$ cat src/rtl/rs_issue_sched.sv
// rs_issue_sched -- allocation and issue scheduler for a reservation station.
//
// Picks the entry that a dispatched instruction is written into, and picks
// which ready entry is handed to the functional unit through a one-deep
// registered issue slot. An issued entry stays busy until the FU accepts it;
// acceptance pulses that entry's clear bit so it frees on the next cycle.
//
// Build option:
//   RS_AGE_ORDER_EN  defined   -> oldest ready entry issues first (age matrix)
//                    undefined -> lowest-index ready entry issues first
//
// Ports:
//   clock, reset     rising-edge clock, synchronous active-high reset
//   dispatch_valid   decoder offers an instruction this cycle
//   dispatch_stall   no free entry; decoder must hold its instruction
//   entry_busy       per-entry busy flags
//   entry_ready      per-entry operands-ready flags
//   wr_en            one-hot write enable into the chosen free entry
//   clear            per-entry clear (accept, or all ones on squash)
//   squash           flush all entries and the issue slot
//   issue_valid      registered: issue_idx holds a valid instruction
//   issue_idx        registered index of the issued entry
//   fu_ready         FU accepts the issue slot this cycle
//   free_count       number of entries with entry_busy = 0
module rs_issue_sched #(
  parameter int RS_LEN = 8
) (
  input  logic                        clock,
  input  logic                        reset,
  input  logic                        dispatch_valid,
  output logic                        dispatch_stall,
  input  logic [RS_LEN-1:0]           entry_busy,
  input  logic [RS_LEN-1:0]           entry_ready,
  output logic [RS_LEN-1:0]           wr_en,
  output logic [RS_LEN-1:0]           clear,
  input  logic                        squash,
  output logic                        issue_valid,
  output logic [$clog2(RS_LEN)-1:0]   issue_idx,
  input  logic                        fu_ready,
  output logic [$clog2(RS_LEN):0]     free_count
);

  localparam int IDX_W = $clog2(RS_LEN);
  localparam int CNT_W = IDX_W + 1;

  logic [RS_LEN-1:0] alloc_cand;
  logic [RS_LEN-1:0] slot_mask;
  logic [RS_LEN-1:0] issue_cand;
  logic              alloc_found;
  logic              slot_open;
  logic              sel_found;
  logic [IDX_W-1:0]  sel_idx;

`ifdef RS_AGE_ORDER_EN
  // age[i][j] = 1 means entry i was allocated before entry j.
  logic [RS_LEN-1:0] age [RS_LEN];
  logic [IDX_W-1:0]  alloc_idx;
  logic              oldest;
`endif

  // Allocation: lowest-index free entry.
  always_comb begin
    alloc_cand  = ~entry_busy;
    alloc_found = 1'b0;
    wr_en       = '0;
`ifdef RS_AGE_ORDER_EN
    alloc_idx   = '0;
`endif
    for (int unsigned i = 0; i < RS_LEN; i++) begin
      if (alloc_cand[i] && !alloc_found) begin
        alloc_found = 1'b1;
        wr_en[i]    = dispatch_valid && !squash;
`ifdef RS_AGE_ORDER_EN
        alloc_idx   = i[IDX_W-1:0];
`endif
      end
    end
    dispatch_stall = !alloc_found;
  end

  always_comb begin
    free_count = '0;
    for (int unsigned i = 0; i < RS_LEN; i++)
      free_count = free_count + CNT_W'(alloc_cand[i]);
  end

  // The entry sitting in the slot stays busy and ready until accepted, so it
  // is masked out of selection to avoid issuing it twice.
  always_comb begin
    slot_mask  = issue_valid ? (RS_LEN'(1) << issue_idx) : '0;
    issue_cand = entry_busy & entry_ready & ~slot_mask;
    slot_open  = !issue_valid || fu_ready;
  end

  always_comb begin
    sel_found = 1'b0;
    sel_idx   = '0;
`ifdef RS_AGE_ORDER_EN
    oldest    = 1'b0;
    for (int unsigned i = 0; i < RS_LEN; i++) begin
      if (issue_cand[i] && !sel_found) begin
        oldest = 1'b1;
        for (int unsigned j = 0; j < RS_LEN; j++)
          if (j != i && issue_cand[j] && !age[i][j]) oldest = 1'b0;
        if (oldest) begin
          sel_found = 1'b1;
          sel_idx   = i[IDX_W-1:0];
        end
      end
    end
`endif
    // Lowest-index pick; in age mode only a safety net for an inconsistent
    // matrix (e.g. entries marked busy without passing through wr_en).
    for (int unsigned i = 0; i < RS_LEN; i++) begin
      if (issue_cand[i] && !sel_found) begin
        sel_found = 1'b1;
        sel_idx   = i[IDX_W-1:0];
      end
    end
  end

  // Accept-clear is suppressed under reset so a discarded slot never frees
  // an entry; squash clears everything regardless.
  always_comb begin
    clear = '0;
    if (squash)
      clear = '1;
    else if (issue_valid && fu_ready && !reset)
      clear = slot_mask;
  end

  always_ff @(posedge clock) begin
    if (reset) begin
      issue_valid <= 1'b0;
      issue_idx   <= '0;
    end else if (squash) begin
      issue_valid <= 1'b0;
    end else if (slot_open) begin
      issue_valid <= sel_found;
      if (sel_found) issue_idx <= sel_idx;
    end
  end

`ifdef RS_AGE_ORDER_EN
  // New entry is younger than everything currently busy.
  always_ff @(posedge clock) begin
    if (reset || squash) begin
      for (int unsigned r = 0; r < RS_LEN; r++) age[r] <= '0;
    end else if (|wr_en) begin
      for (int unsigned r = 0; r < RS_LEN; r++) begin
        if (r == 32'(alloc_idx)) age[r] <= '0;
        else                     age[r][alloc_idx] <= entry_busy[r];
      end
    end
  end
`endif

endmodule

$ cat config.mk
export PLATFORM = asap7
export DESIGN_NAME = rs_issue_sched
export DESIGN_NICKNAME = d
export VERILOG_FILES = /design/src/rtl/rs_issue_sched.sv
export SDC_FILE = /design/constraint.sdc
export NUM_CORES = 1
export LEC_CHECK = 0
export BUFFER_PORTS_ARGS = -buffer_cell BUFx2_ASAP7_75t_R
export CELL_PAD_IN_SITES_DETAIL_PLACEMENT = 0
export CELL_PAD_IN_SITES_GLOBAL_PLACEMENT = 1
export CORE_MARGIN = 1.2
export CORE_UTILIZATION = 34
export CORNER = TC
export CTS_BUF_LIST = BUFx16f_ASAP7_75t_R
export CTS_CLUSTER_SIZE = 16
export DETAILED_ROUTE_END_ITERATION = 7
export GPL_ROUTABILITY_DRIVEN = 0
export HOLD_SLACK_MARGIN = 12.0
export PLACE_DENSITY = 0.84
export SYNTH_ARGS = -nofsm -noshare
export SYNTH_HDL_FRONTEND = slang
export SYNTH_SLANG_ARGS = --single-unit
$ cat constraint.sdc
# times in ps, capacitances in fF
create_clock -name clock -period 432 [get_ports clock]
set_clock_uncertainty 5 [all_clocks]
set_input_delay 0 -clock clock [delete_from_list [all_inputs] [get_ports clock]]
set_output_delay 0 -clock clock [all_outputs]
set_load 3 [all_outputs]
Word-level counts from Yosys, hierarchy flattened
Cells that the tools add are included.
{ "word_totals": {"regBits": 4, "inputBits": 21, "elab_cells": 87} }
{ "classes": {"add_sub_neg": 7, "shifts": 1, "muxes": 34, "n_bitwise": 5, "reduce_logical": 38} }
{ "ops": {"columns": ["operator", "n"], "rows": [
  ["1-bit two-way mux", 25],
  ["8-bit two-way mux", 3],
  ["1-bit logical NOT", 18],
  ["3-bit two-way mux", 6],
  ["1-bit logical AND", 17],
  ["4-bit by 1-bit adder with 4-bit output", 4],
  ["8-bit bitwise AND", 2],
  ["8-bit NOT", 2],
  ["1-bit by 3-bit << shifter with 8-bit output, first input constant", 1],
  ["3-bit by 1-bit adder with 4-bit output", 1],
  ["2-bit by 1-bit adder with 3-bit output", 1],
  ["3-bit AND reduction", 1],
  ["1-bit by 1-bit adder with 2-bit output", 1],
  ["2-bit OR reduction", 1],
  ["1-bit logical OR", 1],
  ["1-bit NOT", 1]
]} }

Logic depth before layout (Yosys ltp)
Gate-level depths: netlist (run 1).
{ "depth": {"depth_word": 27, "mapped_depth": 10} }

Worst setup path after synthesis (run 1)
Ideal clock, no wire load.
{ "synth_path": {"kind": "input to output", "from": "in entry_busy[1]", "to": "out free_count[2]", "arrival_time_ps": 357.7, "path_slack_ps": 69.3, "path_stages": 10, "n_path_buf": 0, "cell_sequence": "INVx1 -> FAx1 -> FAx1 -> FAx1 -> INVx1 -> FAx1 -> OR3x1 -> INVx1 -> AND3x1 -> AOI21x1"} }
{ "synth_between": {"elab_chain_len": 8} }
{ "synth_lines": {"columns": ["element", "line_no", "text"], "rows": [
  ["start: declaration", "32", "input logic [RS_LEN-1:0] entry_busy,"],
  ["8-bit NOT", "63", "alloc_cand = ~entry_busy;"],
  ["1-bit by 1-bit adder with 2-bit output", "84", "free_count = free_count + CNT_W'(alloc_cand[i]);"],
  ["2-bit by 1-bit adder with 3-bit output", "84", null],
  ["3-bit by 1-bit adder with 4-bit output", "84", null],
  ["4-bit by 1-bit adder with 4-bit output (4 in series)", "84", null],
  ["end: declaration", "40", "output logic [$clog2(RS_LEN):0] free_count"]
]} }
No other way between the ends.

Worst setup path after layout (run 1)
{ "layout_path": {"from": "in entry_busy[0]", "to": "out free_count[2]"} }
Same word-level chain as after synthesis.

==> results of run 1 <==
-- final timing paths --
path | from | end | slack (ps) | cells after the start
max reg2reg | issue_idx[0] | issue_idx[1] | 138 | 6
min | reset | issue_idx[0] | 14 | 4
min reg2reg | issue_idx[2] | issue_idx[2] | 89 | 1
max | entry_busy[0] | free_count[2] | 9 | 12
-- cells by family after synthesis --
kind of cell	synth area share, %
fa+ha+maj	6.63
flops	9.47
buf+inv	14.9
xor+xnor	1.30
simple gates	38.3
compound gates	29.3
-- per-layer routing --
layer	up-vias	GRT usage (%)	part of all wire (%)
M4	13	4.00	13
M3	69	11.3	45
M1	487	-	-
M5	0	1.49	3.7
M2	591	11.6	38
M7	-	0	0
M6	0	0	0
-- what timing repair did --
item                                   CTS  global route
setup endpoints to repair                0             2
endpoints found under the hold margin    4             0
resized for setup                        0             5
setup buffers                            0             3
hold buffers                             5             0
-- flip-flops by register name, summed over array words and instances, names as in the netlist --
signal	flops
issue_idx	3
issue_valid	1
-- per-stage QoR --
step                cell area [sq um]  hold slack [ps]  instances  util, %
floorplan                        12.3            -9.31        113        -
global placement                 16.1             16.8        195     47.7
detailed placement               16.1             18.4        195     47.7
CTS                              17.4             14.1        203     51.6
global route                     17.7             18.8        206     52.6
finish                           17.7             14.1        206     52.6
-- synthesized netlist by cell type, types with 3 or more instances --
cell / number / area share, %
AND2x2: 10 / 7.1
AND3x1: 7 / 5.0
AND4x1: 5 / 4.1
AO21x1: 12 / 8.5
AOI221x1: 3 / 5.0
BUFx6f: 3 / 3.6
DFFHQNx1: 4 / 9.5
FAx1: 4 / 6.6
INVx1: 16 / 5.7
NAND2x1: 7 / 5.0
NOR2x1: 8 / 5.7
OA21x2: 3 / 2.5
-- cell type report --
class / count / area [sq um] / share of cell area, %
Timing Repair Buffer: 54 / 4.01 / 22.6
Clock buffer: 3 / 0.962 / 5.43
Multi-Input combinational cell: 83 / 9.33 / 52.7
Inverter: 20 / 1.02 / 5.76
Tap cell: 42 / 1.22 / 6.91
Sequential cell: 4 / 1.17 / 6.58
-- power by group through the flow --
stage,combinational (mW),sequential (mW),clock [mW]
2_1_floorplan,0.0387,0.0133,0
3_3_place_gp,0.0476,0.0161,0
3_5_place_dp,0.0481,0.0161,0
4_1_cts,0.0492,0.0160,0.0564
5_1_grt,0.0554,0.0162,0.0567
6_report,0.0527,0.0159,0.0560
-- critical path, stage by stage --
cell and delay, ps:
BUFx2 23, INVx2 15, FAx1 64, FAx1 78, FAx1 33, INVx1 22
FAx1 59, OR3x1 44, INVx2 13, AND3x2 32, AOI21x1 10, BUFx3 24
-- cells in the final DEF, fill, tap and decap left out, types with 3 or more instances in the layout --
master	Yosys	layout
AND4x1	5	5
INVx2	2	5
NOR2x1	8	8
AND2x2	10	10
AOI221x1	3	3
BUFx3	1	5
FAx1	4	4
DFFHQNx1	4	4
OA21x2	3	3
INVx1	16	13
AND3x1	7	6
BUFx2	1	49
BUFx16f	0	3
AO21x1	12	12
NAND2x1	7	7
==> results.py, run 1 <==
metrics = {
    "run_status": {
        "status": "completed",
    },
    "global_routing": {
        "overflow": 0,
        "grt_pass1_wl_microns": 539,
        "track_usage_pct": 5.79,
        "grt_max_degree": 13,
        "grt_pass1_vias": 1242,
    },
    "sta": {
        "setup_ws_ps": 9.16,
        "max_freq_mhz": 2360,
        "post-route-period-util_pct": 97.9,
        "fin_setup_tns_ps": 0,
        "slew_headroom_pct": 66.1,
        "setup_viol": 0,
        "slew_viol_final": 0,
        "hold_viol": 0,
        "fin_crit_ps": 423,
        "worstMarginPinSlew_ps": 108,
    },
    "critical_path": {
        "path_max_fanout": 6,
        "crit_path_start_kind": "input pin",
        "critical_path_arrival_ps": 418,
        "crit_type": "input pin to primary output",
        "cp.required_ps": 427,
        "end_kind": "primary output",
    },
    "die": {
        "core_area_sq_um": 33.7,
        "rows": 21,
        "dieArea_sq_um": 70.9,
        "die_x_microns": 8.42,
        "initial_core_util_pct": 36.6,
        "pin_count": 46,
        "die_h_microns": 8.42,
    },
    "pwr": {
        "power_switching_uw": 38.6,
        "p_total_uw": 125,
        "peakVddDrop_mv": 1.61,
        "p_int_uw": 86.0,
        "p_clk_share_pct": 45.0,
        "switching_share_pct": 31.0,
        "pwr_density_cell_mw_per_mm2": 7030,
        "p_comb_share_pct": 42.3,
        "pwr-share-seq_pct": 12.8,
        "p_leak_nw": 14.5,
    },
    "place": {
        "pre_cts_slack_ps": 12.0,
        "dpl.hpwl_microns": 272,
        "io_buffers": 45,
    },
    "clock_tree": {
        "clk_latency_ps": 33,
        "cts.sinks": 4,
        "ctsRootBufferMaster": "BUFx16f",
        "cts_tree": "built",
        "cts_max_level": 1,
        "cts.clk_slew.worst_paths_ps": 6,
        "cts_buffer_depth": 2,
        "cts-buffers-inserted": 3,
    },
    "route": {
        "first_iter_violations": 7,
        "vias": 1160,
        "m2Wirelength_microns": 126,
        "ant_nets": 0,
        "first_pass_iters": 2,
        "wl_microns": 328,
        "drc": 0,
        "m3_wirelength_microns": 148,
        "via_per_inst": 5.63,
        "m4_length_microns": 42,
        "wl_per_cell_microns": 1.59,
    },
    "synthesis": {
        "ys_seq_area_share_pct": 9.47,
        "syn-num-nets": 138,
        "synth.avg_cell_area_sq_um": 0.109,
        "yosysWarnings": 1,
        "synth_ff_type": "DFFHQNx1",
        "synth_async_sr_flop_share_pct": 0,
        "synth.cell_area_sq_um": 12.3,
        "synthCells": 113,
        "synth_cell_type_count": 34,
        "ys_seq_elements": 4,
    },
    "flow_run": {
        "maxCapViolations": 0,
    },
    "cells_and_area": {
        "n_antenna_cell": 0,
        "layout-drive-gt1-share_pct": 54.9,
        "area_delta_synth_final_pct": 43.8,
        "fin_nets": 191,
        "fillers": 200,
    },
    "worst_hold_path": {
        "hold_path.class": "input pin to flip-flop",
    },
}
No activity file was read; power rests on OpenSTA's default activity.
==> inputs of run 2 (changes only) <==
--- a/constraint.sdc
+++ b/constraint.sdc
@@ -3,4 +3,4 @@
 set_clock_uncertainty 5 [all_clocks]
 set_input_delay 0 -clock clock [delete_from_list [all_inputs] [get_ports clock]]
 set_output_delay 0 -clock clock [all_outputs]
-set_load 3 [all_outputs]
+set_load 10 [all_outputs]
==> results.py, run 2 (synthesis results as in run 1) <==
metrics = {
    "cells_and_area": {
        "area_delta_synth_final_pct": 46.0,
        "largest_reg_flops": 3,
        "layout-drive-gt1-share_pct": 54.3,
        "n_antenna_cell": 0,
        "fin_area_sq_um": 18.0,
        "fin_nets": 191,
        "regMostFlops": "issue_idx",
        "layout.cells.non_filler": 206,
        "reg_top3": "issue_idx x3, issue_valid x1",
        "final_cell_mix": "45 x BUFx2, 13 x INVx1, 12 x AO21x1, 10 x AND2x2, 8 x NOR2x1",
        "layout_commonest_cell": "BUFx2",
        "fillers": 193,
    },
    "critical_path": {
        "path_buf_inv": 5,
        "ff2ff_setup_slack_ps": 140,
        "timing.rr.start": "issue_idx[0]",
        "reg2reg_depth": 6,
        "regToRegEndpoint": "issue_idx[1]",
        "slowest_stage": "FAx1",
        "end_kind": "primary output",
        "path_max_fanout": 2,
        "cp.depth": 12,
        "crit_type": "input pin to primary output",
        "critPathTopFamily": "adder cells",
        "cp.required_ps": 427,
        "critical_path_arrival_ps": 399,
        "max_stage_delay_ps": 75,
        "path_common_cell": "FAx1",
        "crit_path_start_kind": "input pin",
        "cp_cell_sequence": "BUFx3, INVx3, FAx1, FAx1, FAx1, INVx1, FAx1, OR3x1, INVx1, AND3x1, AOI21x1, BUFx6f",
    },
    "pwr": {
        "pwr_density_cell_mw_per_mm2": 7900,
        "pwr-share-seq_pct": 11.2,
        "p_comb_share_pct": 49.3,
        "p_leak_nw": 15.0,
        "peakVddDrop_mv": 1.34,
        "p_clk_share_pct": 39.5,
        "power_switching_uw": 54.9,
        "p_int_uw": 87.2,
        "switching_share_pct": 38.6,
    },
    "sta": {
        "worstMarginPinSlew_ps": 109,
        "slew_headroom_pct": 66.0,
        "fin_setup_tns_ps": 0,
        "post-route-period-util_pct": 93.4,
        "setup_viol": 0,
        "hold_viol": 0,
        "hold_ws_ps": 13.2,
        "setup_ws_ps": 28.3,
        "max_freq_mhz": 2480,
        "rsz0062_at_grt": "no",
        "slew_viol_final": 0,
        "fin_crit_ps": 404,
    },
    "global_routing": {
        "grt_pass1_wl_microns": 515,
        "overflow": 0,
        "grt_pass1_vias": 1193,
        "grt_max_degree": 13,
        "track_usage_pct": 5.63,
    },
    "flow_run": {
        "maxCapViolations": 0,
    },
    "die": {
        "dieArea_sq_um": 70.9,
        "rows": 21,
        "pin_count": 46,
        "initial_core_util_pct": 36.6,
        "die_h_microns": 8.42,
        "core_area_sq_um": 33.7,
        "die_x_microns": 8.42,
    },
    "worst_hold_path": {
        "whs_path_depth": 4,
        "hold_path_end": "issue_idx[0]",
        "hold_path.class": "input pin to flip-flop",
        "hold_path_startpoint": "reset",
    },
    "clock_tree": {
        "cts-buffers-inserted": 3,
        "clk_latency_ps": 34,
        "cts_max_level": 1,
        "cts_buffer_depth": 2,
        "cts.sinks": 4,
        "cts_tree": "built",
        "ctsRootBufferMaster": "BUFx16f",
        "cts.clk_slew.worst_paths_ps": 6,
    },
    "route": {
        "wl_per_cell_microns": 1.56,
        "via_per_inst": 5.70,
        "first_pass_iters": 2,
        "m4_length_microns": 54,
        "drc": 0,
        "m3_wirelength_microns": 140,
        "wl_microns": 321,
        "m2Wirelength_microns": 115,
        "first_iter_violations": 17,
        "vias": 1174,
        "ant_nets": 0,
    },
    "run_status": {
        "status": "completed",
    },
    "place": {
        "place_area_sq_um": 16.1,
        "dpl.hpwl_microns": 270,
        "pre_cts_slack_ps": -2.61,
        "io_buffers": 45,
        "post-place-cells": 196,
    },
}
==> run 2: area by class of cell <==
cell class                      instances  area [sq um]  share of cell area [%]
Timing Repair Buffer                   54          4.24                    23.6
Clock buffer                            3         0.962                    5.35
Multi-Input combinational cell         83          9.32                    51.8
Sequential cell                         4          1.17                    6.48
Tap cell                               42          1.22                    6.81
Inverter                               20          1.08                    6.00
==> run 2: worst reg2reg max path: cells and delay by family (launching register included) <==
| family | cells | stage delay [ps] |
|---|---|---|
| AND/OR/NAND/NOR | 3 | 115 |
| flip-flops | 1 | 94 |
| AO/OA/AOI/OAI | 2 | 38 |
| buffers and inverters | 1 | 30 |
==> run 2: timing repair <==
| item | in CTS | in global routing |
|---|---|---|
| gates resized for setup | 5 | 13 |
| setup buffers | 2 | 0 |
| endpoints found under the hold margin | 4 | 0 |
| hold buffers | 5 | 0 |
| pin swaps | 5 | 5 |
| endpoints found under the setup margin | 1 | 2 |
==> run 2: through the flow <==
stage | util, % | total power [mW]
after global placement | 47.9 | 0.0803
after floorplan | - | 0.0683
after global routing | 53.4 | 0.146
after CTS | 52.7 | 0.142
after detailed placement | 47.9 | 0.0807
final | 53.4 | 0.142
==> run 2: worst max-delay path by stage <==
stage / start / to / slack, ps
after global placement: entry_busy[1] / free_count[2] / 14
after floorplan: entry_busy[1] / free_count[2] / 5
after CTS: entry_busy[3] / free_count[2] / 4
final: entry_busy[0] / free_count[2] / 28
after global routing: entry_busy[0] / free_count[2] / 0.5
after detailed placement: entry_busy[1] / free_count[2] / -3
==> run 2: layer usage <==
layer	share of wire (%)	GRT usage, %
M5	3.4	1.87
M2	36	10.6
M3	44	11.0
M7	0	0
M4	17	4.35
M6	0	0
==> run 2: power by group through the flow <==
stage,clock (mW),combinational (mW),sequential (mW)
floorplan,0,0.0550,0.0133
finish,0.0561,0.0700,0.0159
global route,0.0567,0.0727,0.0162
global placement,0,0.0642,0.0161
detailed placement,0,0.0647,0.0160
CTS,0.0564,0.0696,0.0159
